<file path="src/rtl/logic_unit_arbiter.sv">
// Round-robin arbiter sharing one registered bitwise logic datapath (OR/AND/XOR/NOR)
// between NREQ valid/ready requesters, with a single-entry result register.
module logic_unit_arbiter #(
    parameter int NREQ  = 2,
    parameter int WIDTH = 32
) (
    input  logic                  clk,
    input  logic                  rst,
    input  logic [NREQ-1:0]       req_valid,
    output logic [NREQ-1:0]       req_ready,
    input  logic [2*NREQ-1:0]     req_op,
    input  logic [WIDTH*NREQ-1:0] req_a,
    input  logic [WIDTH*NREQ-1:0] req_b,
    output logic                  rsp_valid,
    input  logic                  rsp_ready,
    output logic [WIDTH-1:0]      rsp_data,
    output logic [1:0]            rsp_id
);

    typedef enum logic {
        EMPTY = 1'b0,
        FULL  = 1'b1
    } state_e;

    typedef enum logic [1:0] {
        OP_OR  = 2'b00,
        OP_AND = 2'b01,
        OP_XOR = 2'b10,
        OP_NOR = 2'b11
    } op_e;

    state_e           state_q, state_d;
    logic [1:0]       last_grant_q, last_grant_d;
    logic [WIDTH-1:0] data_q, data_d;
    logic [1:0]       id_q, id_d;

    logic [3:0]       valid_pad;
    logic [2:0]       pick;
    logic             grant_found;
    logic [1:0]       grant_idx;
    logic             can_accept;
    logic             accept;
    logic [1:0]       sel_op;
    logic [WIDTH-1:0] sel_a, sel_b;

    // Returns {found, index}: first requester at or after last+1, wrapping modulo NREQ.
    function automatic logic [2:0] rr_pick(input logic [3:0] v, input logic [1:0] last);
        logic [1:0] idx;
        rr_pick = 3'b000;
        for (int k = 1; k <= NREQ; k++) begin
            idx = 2'((int'(last) + k) % NREQ);
            if (!rr_pick[2] && v[idx]) begin
                rr_pick = {1'b1, idx};
            end
        end
    endfunction

    function automatic logic [WIDTH-1:0] logic_op(input logic [1:0] op,
                                                  input logic [WIDTH-1:0] a,
                                                  input logic [WIDTH-1:0] b);
        case (op_e'(op))
            OP_OR:   logic_op = a | b;
            OP_AND:  logic_op = a & b;
            OP_XOR:  logic_op = a ^ b;
            default: logic_op = ~(a | b);
        endcase
    endfunction

    assign valid_pad   = 4'(req_valid);
    assign pick        = rr_pick(valid_pad, last_grant_q);
    assign grant_found = pick[2];
    assign grant_idx   = pick[1:0];

    // Draining the held result frees the register on the same edge, so a new grant can land.
    assign can_accept = (state_q == EMPTY) | rsp_ready;
    assign accept     = can_accept & grant_found & ~rst;
    assign req_ready  = accept ? (NREQ'(1) << grant_idx) : '0;

    always_comb begin
        sel_op = '0;
        sel_a  = '0;
        sel_b  = '0;
        for (int i = 0; i < NREQ; i++) begin
            if (grant_idx == 2'(i)) begin
                sel_op = req_op[2*i +: 2];
                sel_a  = req_a[WIDTH*i +: WIDTH];
                sel_b  = req_b[WIDTH*i +: WIDTH];
            end
        end
    end

    // NOTE: every signal gets a default first so no path through this block infers a latch.
    always_comb begin
        state_d      = state_q;
        last_grant_d = last_grant_q;
        data_d       = data_q;
        id_d         = id_q;
        if (accept) begin
            state_d      = FULL;
            last_grant_d = grant_idx;
            data_d       = logic_op(sel_op, sel_a, sel_b);
            id_d         = grant_idx;
        end else if (state_q == FULL && rsp_ready) begin
            state_d = EMPTY;
        end
    end

    // NOTE: state registers use non-blocking assignments so all of them update together at the edge.
    always_ff @(posedge clk) begin
        if (rst) begin
            state_q      <= EMPTY;
            last_grant_q <= 2'(NREQ - 1);
            data_q       <= '0;
            id_q         <= '0;
        end else begin
            state_q      <= state_d;
            last_grant_q <= last_grant_d;
            data_q       <= data_d;
            id_q         <= id_d;
        end
    end

    assign rsp_valid = (state_q == FULL);
    assign rsp_data  = data_q;
    assign rsp_id    = id_q;

endmodule

</file>
<file path="config.mk">
export PLATFORM = asap7
export DESIGN_NAME = logic_unit_arbiter
export DESIGN_NICKNAME = d
export VERILOG_FILES = /design/src/rtl/logic_unit_arbiter.sv
export SDC_FILE = /design/constraint.sdc
export NUM_CORES = 1
export LEC_CHECK = 0
export ABC_CLOCK_PERIOD_IN_PS = 180
export BUFFER_PORTS_ARGS = -buffer_cell BUFx4_ASAP7_75t_R
export CAP_MARGIN = 25
export CORE_AREA = 1 1 13.1 13.3
export CORNER = BC
export DETAILED_ROUTE_END_ITERATION = 10
export DIE_AREA = 0 0 14.1 14.3
export MAX_ROUTING_LAYER = M5
export PLACE_DENSITY = 0.9
export SLEW_MARGIN = 20
export SYNTH_ARGS = -nofsm -noshare
export SYNTH_HDL_FRONTEND = slang
export SYNTH_SLANG_ARGS = --single-unit
</file>
<file path="constraint.sdc">
# times in ps, capacitances in fF
create_clock -name clk -period 180 [get_ports clk]
set_clock_uncertainty 5 [all_clocks]
set_input_delay 18 -clock clk [delete_from_list [all_inputs] [get_ports clk]]
set_output_delay 18 -clock clk [all_outputs]
set_load 1 [all_outputs]
</file>
* Yosys cells after proc, flatten, opt, wreduce, memory -nomap -nowiden
Index checks and enable logic that the tools add are counted.
** Storage, ports and cells
- Flip-flop bits (word level) :: 36
- Input port bits :: 137
- Output and inout bits :: 37
- Logic and storage cells :: 45
** Operators by class
- Add/subtract/negate cells :: 2
- Magnitude comparators :: 2
- Eq/ne operators :: 3
- Shift-type cells :: 1
- Muxes and demuxes :: 16
- Bitwise operators :: 11
- Reductions and logical operators :: 6
** Operators by type and width (count)
- $mux 32 :: 4
- $pmux 32 s3 :: 1
- $and 32x32->32 :: 1
- $not 32->32 :: 1
- $or 32x32->32 :: 1
- $xor 32x32->32 :: 1
- $lt 2x3->1 const B :: 2
- $mux 2 :: 3
- $mux 3 :: 2
- $bmux 1 s2 :: 2
- $eq 2x1->1 const B :: 2
- $logic_not 2->1 :: 2
- $mux 1 :: 4
- $add 1x1->1 const B :: 2
- $and 1x1->1 :: 2
- $and 1x1->1 const A :: 2
- $eq 2x2->1 const B :: 1
- $logic_and 1x1->1 :: 2
- $not 1->1 :: 2
- $reduce_bool 2->1 :: 1
- $shl 1x2->2 const A :: 1
- $logic_not 1->1 :: 1
- $or 1x1->1 :: 1

* Logic depth before layout (Yosys ltp)
Gate-level depths: netlist of the first run.
- Depth in word-level cells :: 14
- Depth in mapped cells :: 9
- Depth with buffers taken out :: 6

* Least setup slack after synthesis of the first run
Ideal clock, no wire load.
- Path type :: flip-flop to flip-flop
- From :: register last_grant_q[0]
- To :: register data_q[23] (netlist: rsp_data[23])
- Setup time :: 13.8 ps
- Arrival time :: 164.8 ps
- Required time :: 161.2 ps
- Slack :: -3.6 ps
- Stages on the path, launching flop included :: 8
- Path buffers :: 2
- Clock period less this slack :: 183.6 ps
- Cell sequence :: DFFHQNx1 > OA21x2 > BUFx6f > BUFx2 > OA211x2 > AO21x1 > AO21x1 > OAI21x1
** On the way
- Longest elaborated chain between the ends :: 14
- Elaborated cells between the ends (all ways) :: 30
- Classes of those cells :: add/sub (2); eq/ne (3); mux (13); bitwise (8); reduce/logical (4)
** RTL lines
- start, declared :: line 33 : logic [1:0] last_grant_q, last_grant_d;
- start signal, assigned :: line 112 : last_grant_q <= 2'(NREQ - 1);
- start signal, assigned :: line 117 : last_grant_q <= last_grant_d;
- $add 1x1->1 :: line 51 : idx = 2'((int'(last) + k) % NREQ);
- $and 1x1->1 (no source line)
- $bmux 1 s2 :: line 52 : if (!rr_pick[2] && v[idx]) begin
- $mux 1 (not written as such) :: line 52
- $mux 3 :: line 52
- $logic_not 1->1 :: line 52
- $logic_and 1x1->1 :: line 52
- $mux 3 (*) :: line 52
- $logic_not 2->1 :: line 84 : if (grant_idx == 2'(i)) begin
- $mux 32 (2 in a row) :: line 84
- $or 32x32->32 :: line 62, 65
- $not 32->32 :: line 65 : default: logic_op = ~(a | b);
- $pmux 32 s3 :: line 61 : case (op_e'(op))
- end signal, assigned :: line 118 : data_q <= data_d;
- end, declared :: line 34 : logic [WIDTH-1:0] data_q, data_d;
Every way passes the cells marked *; elsewhere a longest branch is shown, timed or not. The select of a mux whose other input is x is not followed.
A chain may end at the register's enable or synchronous reset.

* Final worst setup path of the first run
- From :: register last_grant_q[0]
- To :: register data_q[1] (netlist: rsp_data[1])
The elaborated chain is that of the path after synthesis.

==> impl_metrics.ini, run 1 <==
[clocking]
cts_buffers = 5
clockBufferDepth = 2
insertion_delay_ps = 42
htreeDepth = 2
cts.sink_count = 35
tritoncts = done
clkSlewWorstSetupHoldPaths_ps = 16
cts_root_buffer = BUFx4

[global_route]
grt_pass1_vias = 6691
overflow = 0
grt_util_all_layers_pct = 15.53
grt_pass1_wl_microns = 3170
grt_max_degree = 35

[power_and_ir_drop]
p_switching_mw = 0.4503
p_leak_nw = 63.29
p_sw_share_pct = 34.83
combPwrFrac_pct = 58.1
p_int_mw = 0.8422
ir_drop_mv = 3.842
power-per-cell-area_nw_per_um2 = 13770
pwr-share-clk_pct = 13.5
pwr-share-seq_pct = 28.4

[placed_design]
place_ws_ps = -8.339
port_buffers = 172
place_congestion = 0.6210
dp_cells = 975
hpwl_microns = 1475

[synthesis]
syn_nets = 867
yosysWarnings = 1
synth_cell_types = 23
synth_area_per_cell_sq_um = 0.09547
syn-cell-area_sq_um = 69.69
seq_area_frac_synth_pct = 14.64
yosys_register_bits = 35
syn_inst = 730

[final_layout]
area_delta_synth_final_pct = 34.71
seq_area_sq_um = 10.21
fillerInstances = 776
num_antenna_cells = 0
finalNonFillerCells = 1000
drive_gt1_share_pct = 38.24
multi_input_area_sq_um = 50.11
final_cell_mix = BUFx4, AO21x1, INVx1, OR3x1, AND3x1
finalNetCount = 1048
layout_commonest_cell = BUFx4

[route]
wl_microns = 1998
postRouteAntennaNets = 0
wl_per_cell_microns = 1.998
dr.pass1.iters = 3
drc = 0
avgViaCountPerCell = 7.214
drtIter0Drc = 111
via_count = 7214

[timing]
tightest_slew_ps = 68.86
max_freq_mhz = 5097
hold_violations = 0
max_slew_margin_pct = 78.48
setup_slack_ps = -16.21
rsz0062_at_grt = yes
fin_crit_sh_pct = 109.0
drv_slew = 0
layout_min_cycle_time_ps = 196.2
final-setup-viol-count = 34

[outcome]
violations = negative setup slack
status = finished with violations

[floorplanning]
start_util_pct = 47.63
rows = 45
die_h_microns = 14.30
coreArea_sq_um = 146.3
fp.dieW_microns = 14.10
dieArea_sq_um = 201.6
pin_count = 174

[flow_run]
cap_violations = 0

[hold_path]
min_path_type = in2reg

[worst_setup_path]
critical_path_required_ps = 206
start_kind = flip-flop
critical_path_arrival_ps = 223
cp_max_fo = 16
critPathKind = reg2reg
cp-end-kind = flip-flop
-- power by group through the flow --
stage	logic [mW]	registers, mW	clock network [mW]
after floorplan	0.445	0.374	0
after global placement	0.709	0.376	0
after detailed placement	0.715	0.376	0
after CTS	0.747	0.367	0.175
after global routing	0.780	0.369	0.182
final	0.751	0.367	0.175
-- critical path, cell delays in order (launching register included) --
cell	delay, ps
DFFHQNx1	39
BUFx3	17
OAI21x1	12
BUFx3	19
BUFx3	14
AOI21x1	10
BUFx6f	19
AO21x1	19
AO21x1	16
OAI21x1	9
-- per-stage QoR --
step / util (%) / hold slack, ps / cell area, sq um / TNS (ps) / total power, mW
2_1_floorplan: - / 17.96 / 69.74 / -52.55 / 0.8191
3_3_place_gp: 61.83 / 37.64 / 90.47 / -141.1 / 1.086
3_5_place_dp: 61.83 / 37.72 / 90.47 / -142.5 / 1.091
4_1_cts: 64.09 / 4.600 / 93.76 / -335.1 / 1.289
5_1_grt: 64.17 / 7.459 / 93.88 / -581.8 / 1.331
6_report: 64.17 / 7.893 / 93.88 / -408.7 / 1.293
-- final timing paths --
| kind | startpoint | to | slack (ps) | depth (start not counted) |
|---|---|---|---|---|
| worst max-delay path | last_grant_q[0] | rsp_data[1] | -16 | 9 |
| worst min-delay path | req_valid[1] | rsp_valid | 8 | 4 |
| worst max register to register | last_grant_q[0] | rsp_data[1] | -16 | 9 |
| worst min register to register | rsp_data[6] | rsp_data[6] | 38 | 2 |
-- synthesized netlist by cell type --
cell type,n,area share [%]
INVx1,103,6.5
OR2x2,32,4.0
AND3x1,65,8.2
OAI21x1,63,11
OR4x1,1,0.15
AND2x2,34,4.3
AND2x4,1,0.21
AO32x1,1,0.17
OA21x2,1,0.15
OA211x2,35,5.9
AO21x1,127,16
BUFx3,3,0.38
TIELOx1,1,0.063
INVx2,2,0.17
BUFx2,57,6.0
NOR2x1,3,0.38
NAND2x1,33,4.1
AOI21x1,34,5.7
DFFHQNx1,35,15
BUFx4f,1,0.17
OR3x1,95,12
BUFx6f,2,0.42
AND4x1,1,0.15
-- cells by family (layout without fill, tap and decap cells) --
kind of cell,after synthesis,count (layout),share of synthesized area (%)
other,1,1,0.06276
AO/OA/AOI/OAI,261,261,38.35
flip-flops,35,35,14.64
AND/OR/NAND/NOR,265,265,33.39
buffers and inverters,168,348,13.56
-- timing repair --
action,CTS,global route
setup buffers,9,1
gates cloned,6,0
gates resized for setup,22,1
pin swaps,50,1
endpoints found under the hold margin,3,0
setup endpoints to repair,23,34
hold buffers,3,0
-- area by class of cell --
type | instances | share of cell area, %
multi-input cells | 526 | 53.38
repair buffers | 237 | 27.36
flip-flops and latches | 35 | 10.87
inverters | 105 | 4.923
well taps | 90 | 2.795
clock buffers | 6 | 0.6212
tie cells | 1 | 0.04659
-- flip-flops by register name, indices dropped and copies added, names as in the netlist --
| register | flops |
|---|---|
| rsp_data | 32 |
| last_grant_q | 1 |
| rsp_id | 1 |
| rsp_valid | 1 |
-- per-layer routing --
layer  global-route usage, %  vias to the layer above  share of wire (%)  wire, microns
M1                         -                     2841                  -              -
M2                     26.58                     3684                 33            667
M3                     24.15                      578                 48            964
M4                     3.375                      111                 14            273
M5                     3.700                        0                4.6             92
M6                         -                        0                  0              0
M7                         -                        -                  0              0
Power figures use the tool's default switching activity.
==> inputs of run 2 (changes only) <==
--- a/config.mk
+++ b/config.mk
@@ -12,6 +12,7 @@
 export CORNER = BC
 export DETAILED_ROUTE_END_ITERATION = 10
 export DIE_AREA = 0 0 14.1 14.3
+export GPL_TIMING_DRIVEN = 0
 export MAX_ROUTING_LAYER = M5
 export PLACE_DENSITY = 0.9
 export SLEW_MARGIN = 20
==> run 2 against run 1 <==
  * The flow still finishes with violations (negative setup slack)
  * Global-route usage rose by 1.7 points
  * Non-clock buffer count is 15 higher
  * Worst hold slack worse by 0.71 ps
  * Power grew 5.5%
  * Flip-flop and latch count stayed put
  * Combinational power is 1% higher
  * Clock power grew 35%
  * Sequential share of layout area decreased by 0.078 points
  * Count of clock-buffer cells in the layout rose by 1
  * First-iteration DRC count increased by 49%
  * Setup slack lost 7.8 ps
  * Fmax shrank 3.8%
  * Critical path type is now reg2out
  * Critical endpoint is now req_ready[0]
  * Largest power group unchanged
==> impl_metrics.ini, run 2 (synthesized netlist as in run 1, its figures left out) <==
[global_route]
grt_pass1_wl_microns = 3406
grt_pass1_vias = 6907
grt_max_degree = 12
grt_util_all_layers_pct = 17.22
overflow = 0

[worst_setup_path]
cp_cell_sequence = OR2x2 -> OA211x2 -> BUFx6f -> AND2x4 -> BUFx6f
start_kind = flip-flop
critPathKind = reg2out
path_delay_family = flip-flops
critical_path_arrival_ps = 181
cp-end-kind = primary output
cp_max_fo = 4
cpPeakStageDelay_ps = 40
critical_path_required_ps = 157
cp_num_buf_inv = 2
crit_cells = 5
reg2reg_slack_ps = -19
ff2ff_path_depth = 7
cpMostUsedCell = BUFx6f
cp_slowest_cell = DFFHQNx1

[route]
postRouteAntennaNets = 0
via_count = 7423
avgViaCountPerCell = 7.292
m3WireLength_microns = 1070
wl_per_cell_microns = 2.171
drt-m2-wl_microns = 744
wl_microns = 2210
route.m4.wl_microns = 292
dr.pass1.iters = 4
drtIter0Drc = 165
drc = 0

[floorplanning]
coreArea_sq_um = 146.3
fp.dieW_microns = 14.10
rows = 45
start_util_pct = 47.63
pin_count = 174
die_h_microns = 14.30
dieArea_sq_um = 201.6

[final_layout]
finalNonFillerCells = 1018
drive_gt1_share_pct = 39.55
final_cell_mix = BUFx4, AO21x1, INVx1, OR3x1, AND3x1
largest_reg_flops = 32
fin_util_pct = 64.72
multi_input_area_sq_um = 50.21
finalNetCount = 1064
num_antenna_cells = 0
layout_commonest_cell = BUFx4
seq_area_sq_um = 10.22
area_delta_synth_final_pct = 35.88
fillerInstances = 820
fin_area_sq_um = 94.70

[flow_run]
cap_violations = 0

[placed_design]
dp_cells = 990
place_congestion = 0.6139
dpl_cell_area_sq_um = 89.71
hpwl_microns = 1633
port_buffers = 170

[clocking]
clkSlewWorstSetupHoldPaths_ps = 19
htreeDepth = 2
cts_root_buffer = BUFx4
cts_buffers = 5
cts.sink_count = 35
clockBufferDepth = 2
tritoncts = done
insertion_delay_ps = 43

[timing]
hold_violations = 0
setup_slack_ps = -24.00
final-setup-viol-count = 34
max_freq_mhz = 4902
max_slew_margin_pct = 81.97
layout_min_cycle_time_ps = 204.0
tightest_slew_ps = 57.71
fin_crit_sh_pct = 113.3
fin_worst_hold_slack_ps = 7.186
rsz0062_at_grt = yes
drv_slew = 0

[hold_path]
holdPathStages = 4
min_path_type = in2reg

[power_and_ir_drop]
power-per-cell-area_nw_per_um2 = 14400
p_leak_nw = 62.58
ir_drop_mv = 4.124

[outcome]
status = finished with violations
violations = negative setup slack
==> run 2: cell count changes in the layout (fill, tap and decap cells not counted) <==
cell,previous run,this run
BUFx2,6,44
BUFx3,28,10
BUFx6f,24,20
BUFx4,176,173
BUFx4f,3,6
BUFx12,0,1
BUFx12f,6,5
DFFHQNx1,35,34
DFFHQNx2,0,1
INVx3,0,1
OA21x2,1,2
==> run 2: worst reg2reg max path, stage delays in order (launching register included) <==
cell	delay, ps
DFFHQNx2	49
BUFx6f	18
OA21x2	28
BUFx6f	19
OA211x2	26
AO21x1	17
AO21x1	16
OAI21x1	9
==> run 2: layer usage <==
| metal | global-route usage [%] | vias up | part of all wire, % |
|---|---|---|---|
| M5 | 4.266 | 0 | 4.7 |
| M6 | - | 0 | 0 |
| M2 | 30.07 | 3765 | 34 |
| M7 | - | - | 0 |
| M1 | - | 2877 | - |
| M3 | 26.55 | 657 | 48 |
| M4 | 3.235 | 124 | 13 |
==> run 2: timing repair <==
item	CTS	global route
endpoints found under the hold margin	4	0
endpoints found under the setup margin	34	34
setup buffers	12	2
pin swaps	65	37
gates cloned	6	1
resized for setup	64	9
hold buffers	4	0
==> run 2: power by group <==
group	internal, mW	leakage [nW]	total [mW]	switching [mW]
clock	0.120	0.745	0.236	0.116
sequential	0.345	5.60	0.367	0.0214
combinational	0.421	56.2	0.760	0.339
total	0.887	62.6	1.36	0.477
==> run 2: through the flow <==
step                      setup TNS (ps)  total power, mW  setup WS [ps]
final                             -475.9            1.363         -24.00
after global routing              -576.6            1.400         -25.89
after CTS                         -442.5            1.358         -22.59
after detailed placement          -531.5            1.080         -18.50
after global placement            -506.9            1.074         -18.40
after floorplan                   -52.55           0.8191         -2.394
==> run 2: final cells by class <==
cell class | count | area share, %
Multi-Input combinational cell | 527 | 53.03
Tie cell | 1 | 0.04619
Inverter | 105 | 4.881
Timing Repair Buffer | 194 | 21.46
Clock buffer | 7 | 0.9084
Sequential cell | 35 | 10.79
Tap cell | 90 | 2.771
Clock inverter | 1 | 0.07698
Buffer | 58 | 6.035
==> run 2: worst paths after layout <==
kind	from	to
setup reg to reg	last_grant_q[0]	rsp_data[16]
hold reg to reg	rsp_data[9]	rsp_data[9]
hold / removal	rst	rsp_data[29]
setup / recovery	rsp_valid	req_ready[0]
==> inputs of run 3 (changes only) <==
--- a/config.mk
+++ b/config.mk
@@ -5,16 +5,17 @@
 export SDC_FILE = /design/constraint.sdc
 export NUM_CORES = 1
 export LEC_CHECK = 0
+export ABC_AREA = 1
 export ABC_CLOCK_PERIOD_IN_PS = 180
 export BUFFER_PORTS_ARGS = -buffer_cell BUFx4_ASAP7_75t_R
 export CAP_MARGIN = 25
-export CORE_AREA = 1 1 13.1 13.3
+export CORE_AREA = 1 1 12.7 12.9
 export CORNER = BC
 export DETAILED_ROUTE_END_ITERATION = 10
-export DIE_AREA = 0 0 14.1 14.3
+export DIE_AREA = 0 0 13.7 13.9
 export GPL_TIMING_DRIVEN = 0
 export MAX_ROUTING_LAYER = M5
-export PLACE_DENSITY = 0.9
+export PLACE_DENSITY = 0.89
 export SLEW_MARGIN = 20
 export SYNTH_ARGS = -nofsm -noshare
 export SYNTH_HDL_FRONTEND = slang
==> run 3 against run 2 <==
  * The flow still finishes with violations (negative setup slack)
  * Critical path type is now reg2reg
  * Combinational power up 3.4%
  * First-iteration DRC count shrank 75%
  * Synthesized area down 10%
  * Sequential share of layout area grew 0.83 points
  * Largest cell class unchanged
  * Die area shrank 5.6%
==> impl_metrics.ini, run 3 <==
[outcome]
status = finished with violations
violations = negative setup slack

[power_and_ir_drop]
ir_drop_mv = 4.668
power-per-cell-area_nw_per_um2 = 15700
p_leak_nw = 56.77

[timing]
final.setup.tns_ps = -680.8
hold_violations = 0
layout_min_cycle_time_ps = 202.6
max_freq_mhz = 4936
rsz0062_at_grt = yes
final-setup-viol-count = 34
max_slew_margin_pct = 84.53
setup_slack_ps = -22.58
tightest_slew_ps = 49.50
drv_slew = 0
fin_crit_sh_pct = 112.5

[synthesis]
synth_top_area_share_pct = 28.49
yosys_register_bits = 35
syn-cell-area_sq_um = 62.64
seq_area_frac_synth_pct = 16.29
synth_adder_area_share_pct = 0
synth_comb_area_leader = simple AND/OR/NAND/NOR gates
synth_xor_area_share_pct = 0
synth-compound-area-share_pct = 21.09
yosys.area_share.simple_pct = 50.98
synth_area_leaders = NAND2x1, DFFHQNx1, OAI21x1, NOR2x1, NAND3x1
synth_area_per_cell_sq_um = 0.09926
synth-async-reset-ratio_pct = 0
synthTopCellsByCount = NAND2x1, INVx1, OAI21x1
synth_cell_types = 19
yosysTopAreaCell = NAND2x1
syn_nets = 768
syn_inst = 631
post-synth-top-count-cell = NAND2x1
synth_ff_type = DFFHQNx1
yosysWarnings = 1

[route]
via_count = 5425
dr.pass1.iters = 3
drc = 0
postRouteAntennaNets = 0
avgViaCountPerCell = 5.890
wl_per_cell_microns = 1.680
wl_microns = 1547
drtIter0Drc = 42

[final_layout]
layout_commonest_cell = NAND2x1
fin_util_pct = 64.84
final_cell_mix = NAND2x1, BUFx4, INVx1, OAI21x1, NOR2x1
drive_gt1_share_pct = 33.53
fin_area_sq_um = 87.80
finalNonFillerCells = 921
num_antenna_cells = 0
finalNetCount = 972
largest_reg_flops = 32
area_delta_synth_final_pct = 40.18

[hold_path]
hold_end = rsp_valid
holdPathStages = 3
hold_path.startpoint = rsp_ready
min_path_type = in2reg

[global_route]
grt_pass1_vias = 5167
grt_util_all_layers_pct = 12.80
overflow = 0
grtUsagem2_pct = 21.19
grt_max_degree = 11
use_m3_pct = 19.15
grt_pass1_wl_microns = 2424
use_m4_pct = 2.708
top_usage_layer = M2

[worst_setup_path]
start_kind = flip-flop
cp-end-kind = flip-flop
rr_startpoint = last_grant_q[0]
cp_slowest_cell = DFFHQNx1
ff2ff_path_depth = 11
critical_path_arrival_ps = 233
critPathKind = reg2reg
cpPeakStageDelay_ps = 43
cp_cell_sequence = INVx1 -> AOI21x1 -> BUFx6f -> NAND2x2 -> NAND2x2 -> NOR2x2 -> BUFx6f -> NAND2x1 -> NAND2x1 -> OAI21x1 -> NAND2x1
reg2reg_slack_ps = -23
cpMostUsedCell = NAND2x1
critical_path_required_ps = 210
r2r_end = rsp_data[8]
cp_max_fo = 8

[placed_design]
hpwl_microns = 1243
dpl_cell_area_sq_um = 82.99
place_congestion = 0.5811
place_ws_ps = -51.22
port_buffers = 171
dp_cells = 888

[clocking]
clkSlewWorstSetupHoldPaths_ps = 17
clockBufferDepth = 2
insertion_delay_ps = 41
tritoncts = done
cts_root_buffer = BUFx4
cts_buffers = 5
htreeDepth = 2
cts.sink_count = 35

[floorplanning]
die_h_microns = 13.90
rows = 43
fp.dieW_microns = 13.70
dieArea_sq_um = 190.4
pin_count = 174
coreArea_sq_um = 135.4
start_util_pct = 46.25

[flow_run]
cap_violations = 0
[run 3: cell types whose count changed in the layout (fill, tap and decap cells not counted), moves of 14 or more]
cell,change
OR2x2,-17
NAND2x1,+166
AND2x2,-32
OA211x2,-34
BUFx3,+18
BUFx2,-35
OA21x2,+14
NAND3x1,+32
OAI21x1,+17
AOI21x1,-18
AO21x1,-124
NOR2x1,+62
OR3x1,-78
AND3x1,-65
[run 3: layout make-up]
type	instances	area, sq um
Multi-Input combinational cell	453	45.55
Tie cell	1	0.04374
Tap cell	86	2.508
Timing Repair Buffer	197	20.16
Fill cell	751	47.62
Inverter	110	4.884
Sequential cell	35	10.21
Buffer	32	3.587
Clock buffer	7	0.8602
[run 3: timing repair]
item,in CTS,in global routing
endpoints found under the hold margin,4,0
pin swaps,7,11
endpoints found under the setup margin,34,34
setup buffers,11,11
hold buffers,1,0
gates cloned,2,1
resized for setup,43,9
[run 3: power breakdown]
part | switching (mW) | internal [mW] | total, mW
logic | 0.411 | 0.375 | 0.786
clock network | 0.101 | 0.117 | 0.218
registers | 0.0221 | 0.353 | 0.375
[run 3: worst max-delay path, delay by kind of cell, from the launching register on]
family                 cells  cell delay (ps)
AND/OR/NAND/NOR            6               70
buffers and inverters      3               52
flip-flops                 1               43
AO/OA/AOI/OAI              2               21
[run 3: kinds of logic after synthesis]
logic type	Yosys count
AOI/OAI and AO/OA	116
other	1
and+or+nand+nor	337
buffers and inverters	142
DFF	35
[run 3: per-layer routing]
layer  vias to the layer above  wire length, microns
M2                        2707                   581
M1                        2321                     -
M7                           -                     0
M5                           0                   150
M6                           0                     0
M3                         264                   702
M4                         133                   114
[run 3: through the flow]
step	hold slack [ps]	total power, mW
finish	6.132	1.379
global route	4.404	1.425
CTS	1.075	1.366
detailed placement	39.41	1.119
global placement	39.46	1.112
floorplan	25.71	0.8840
[run 3: worst max-delay path by stage]
stage / slack, ps / cells after the start / endpoint / startpoint
finish: -23 / 11 / rsp_data[8] / last_grant_q[0]
CTS: -21 / 11 / rsp_data[14] / last_grant_q[0]
detailed placement: -51 / 11 / rsp_data[15] / req_valid[0]
global route: -29 / 11 / rsp_data[23] / last_grant_q[0]
floorplan: -28 / 10 / rsp_data[10] / last_grant_q[0]
global placement: -49 / 11 / rsp_data[26] / req_valid[0]
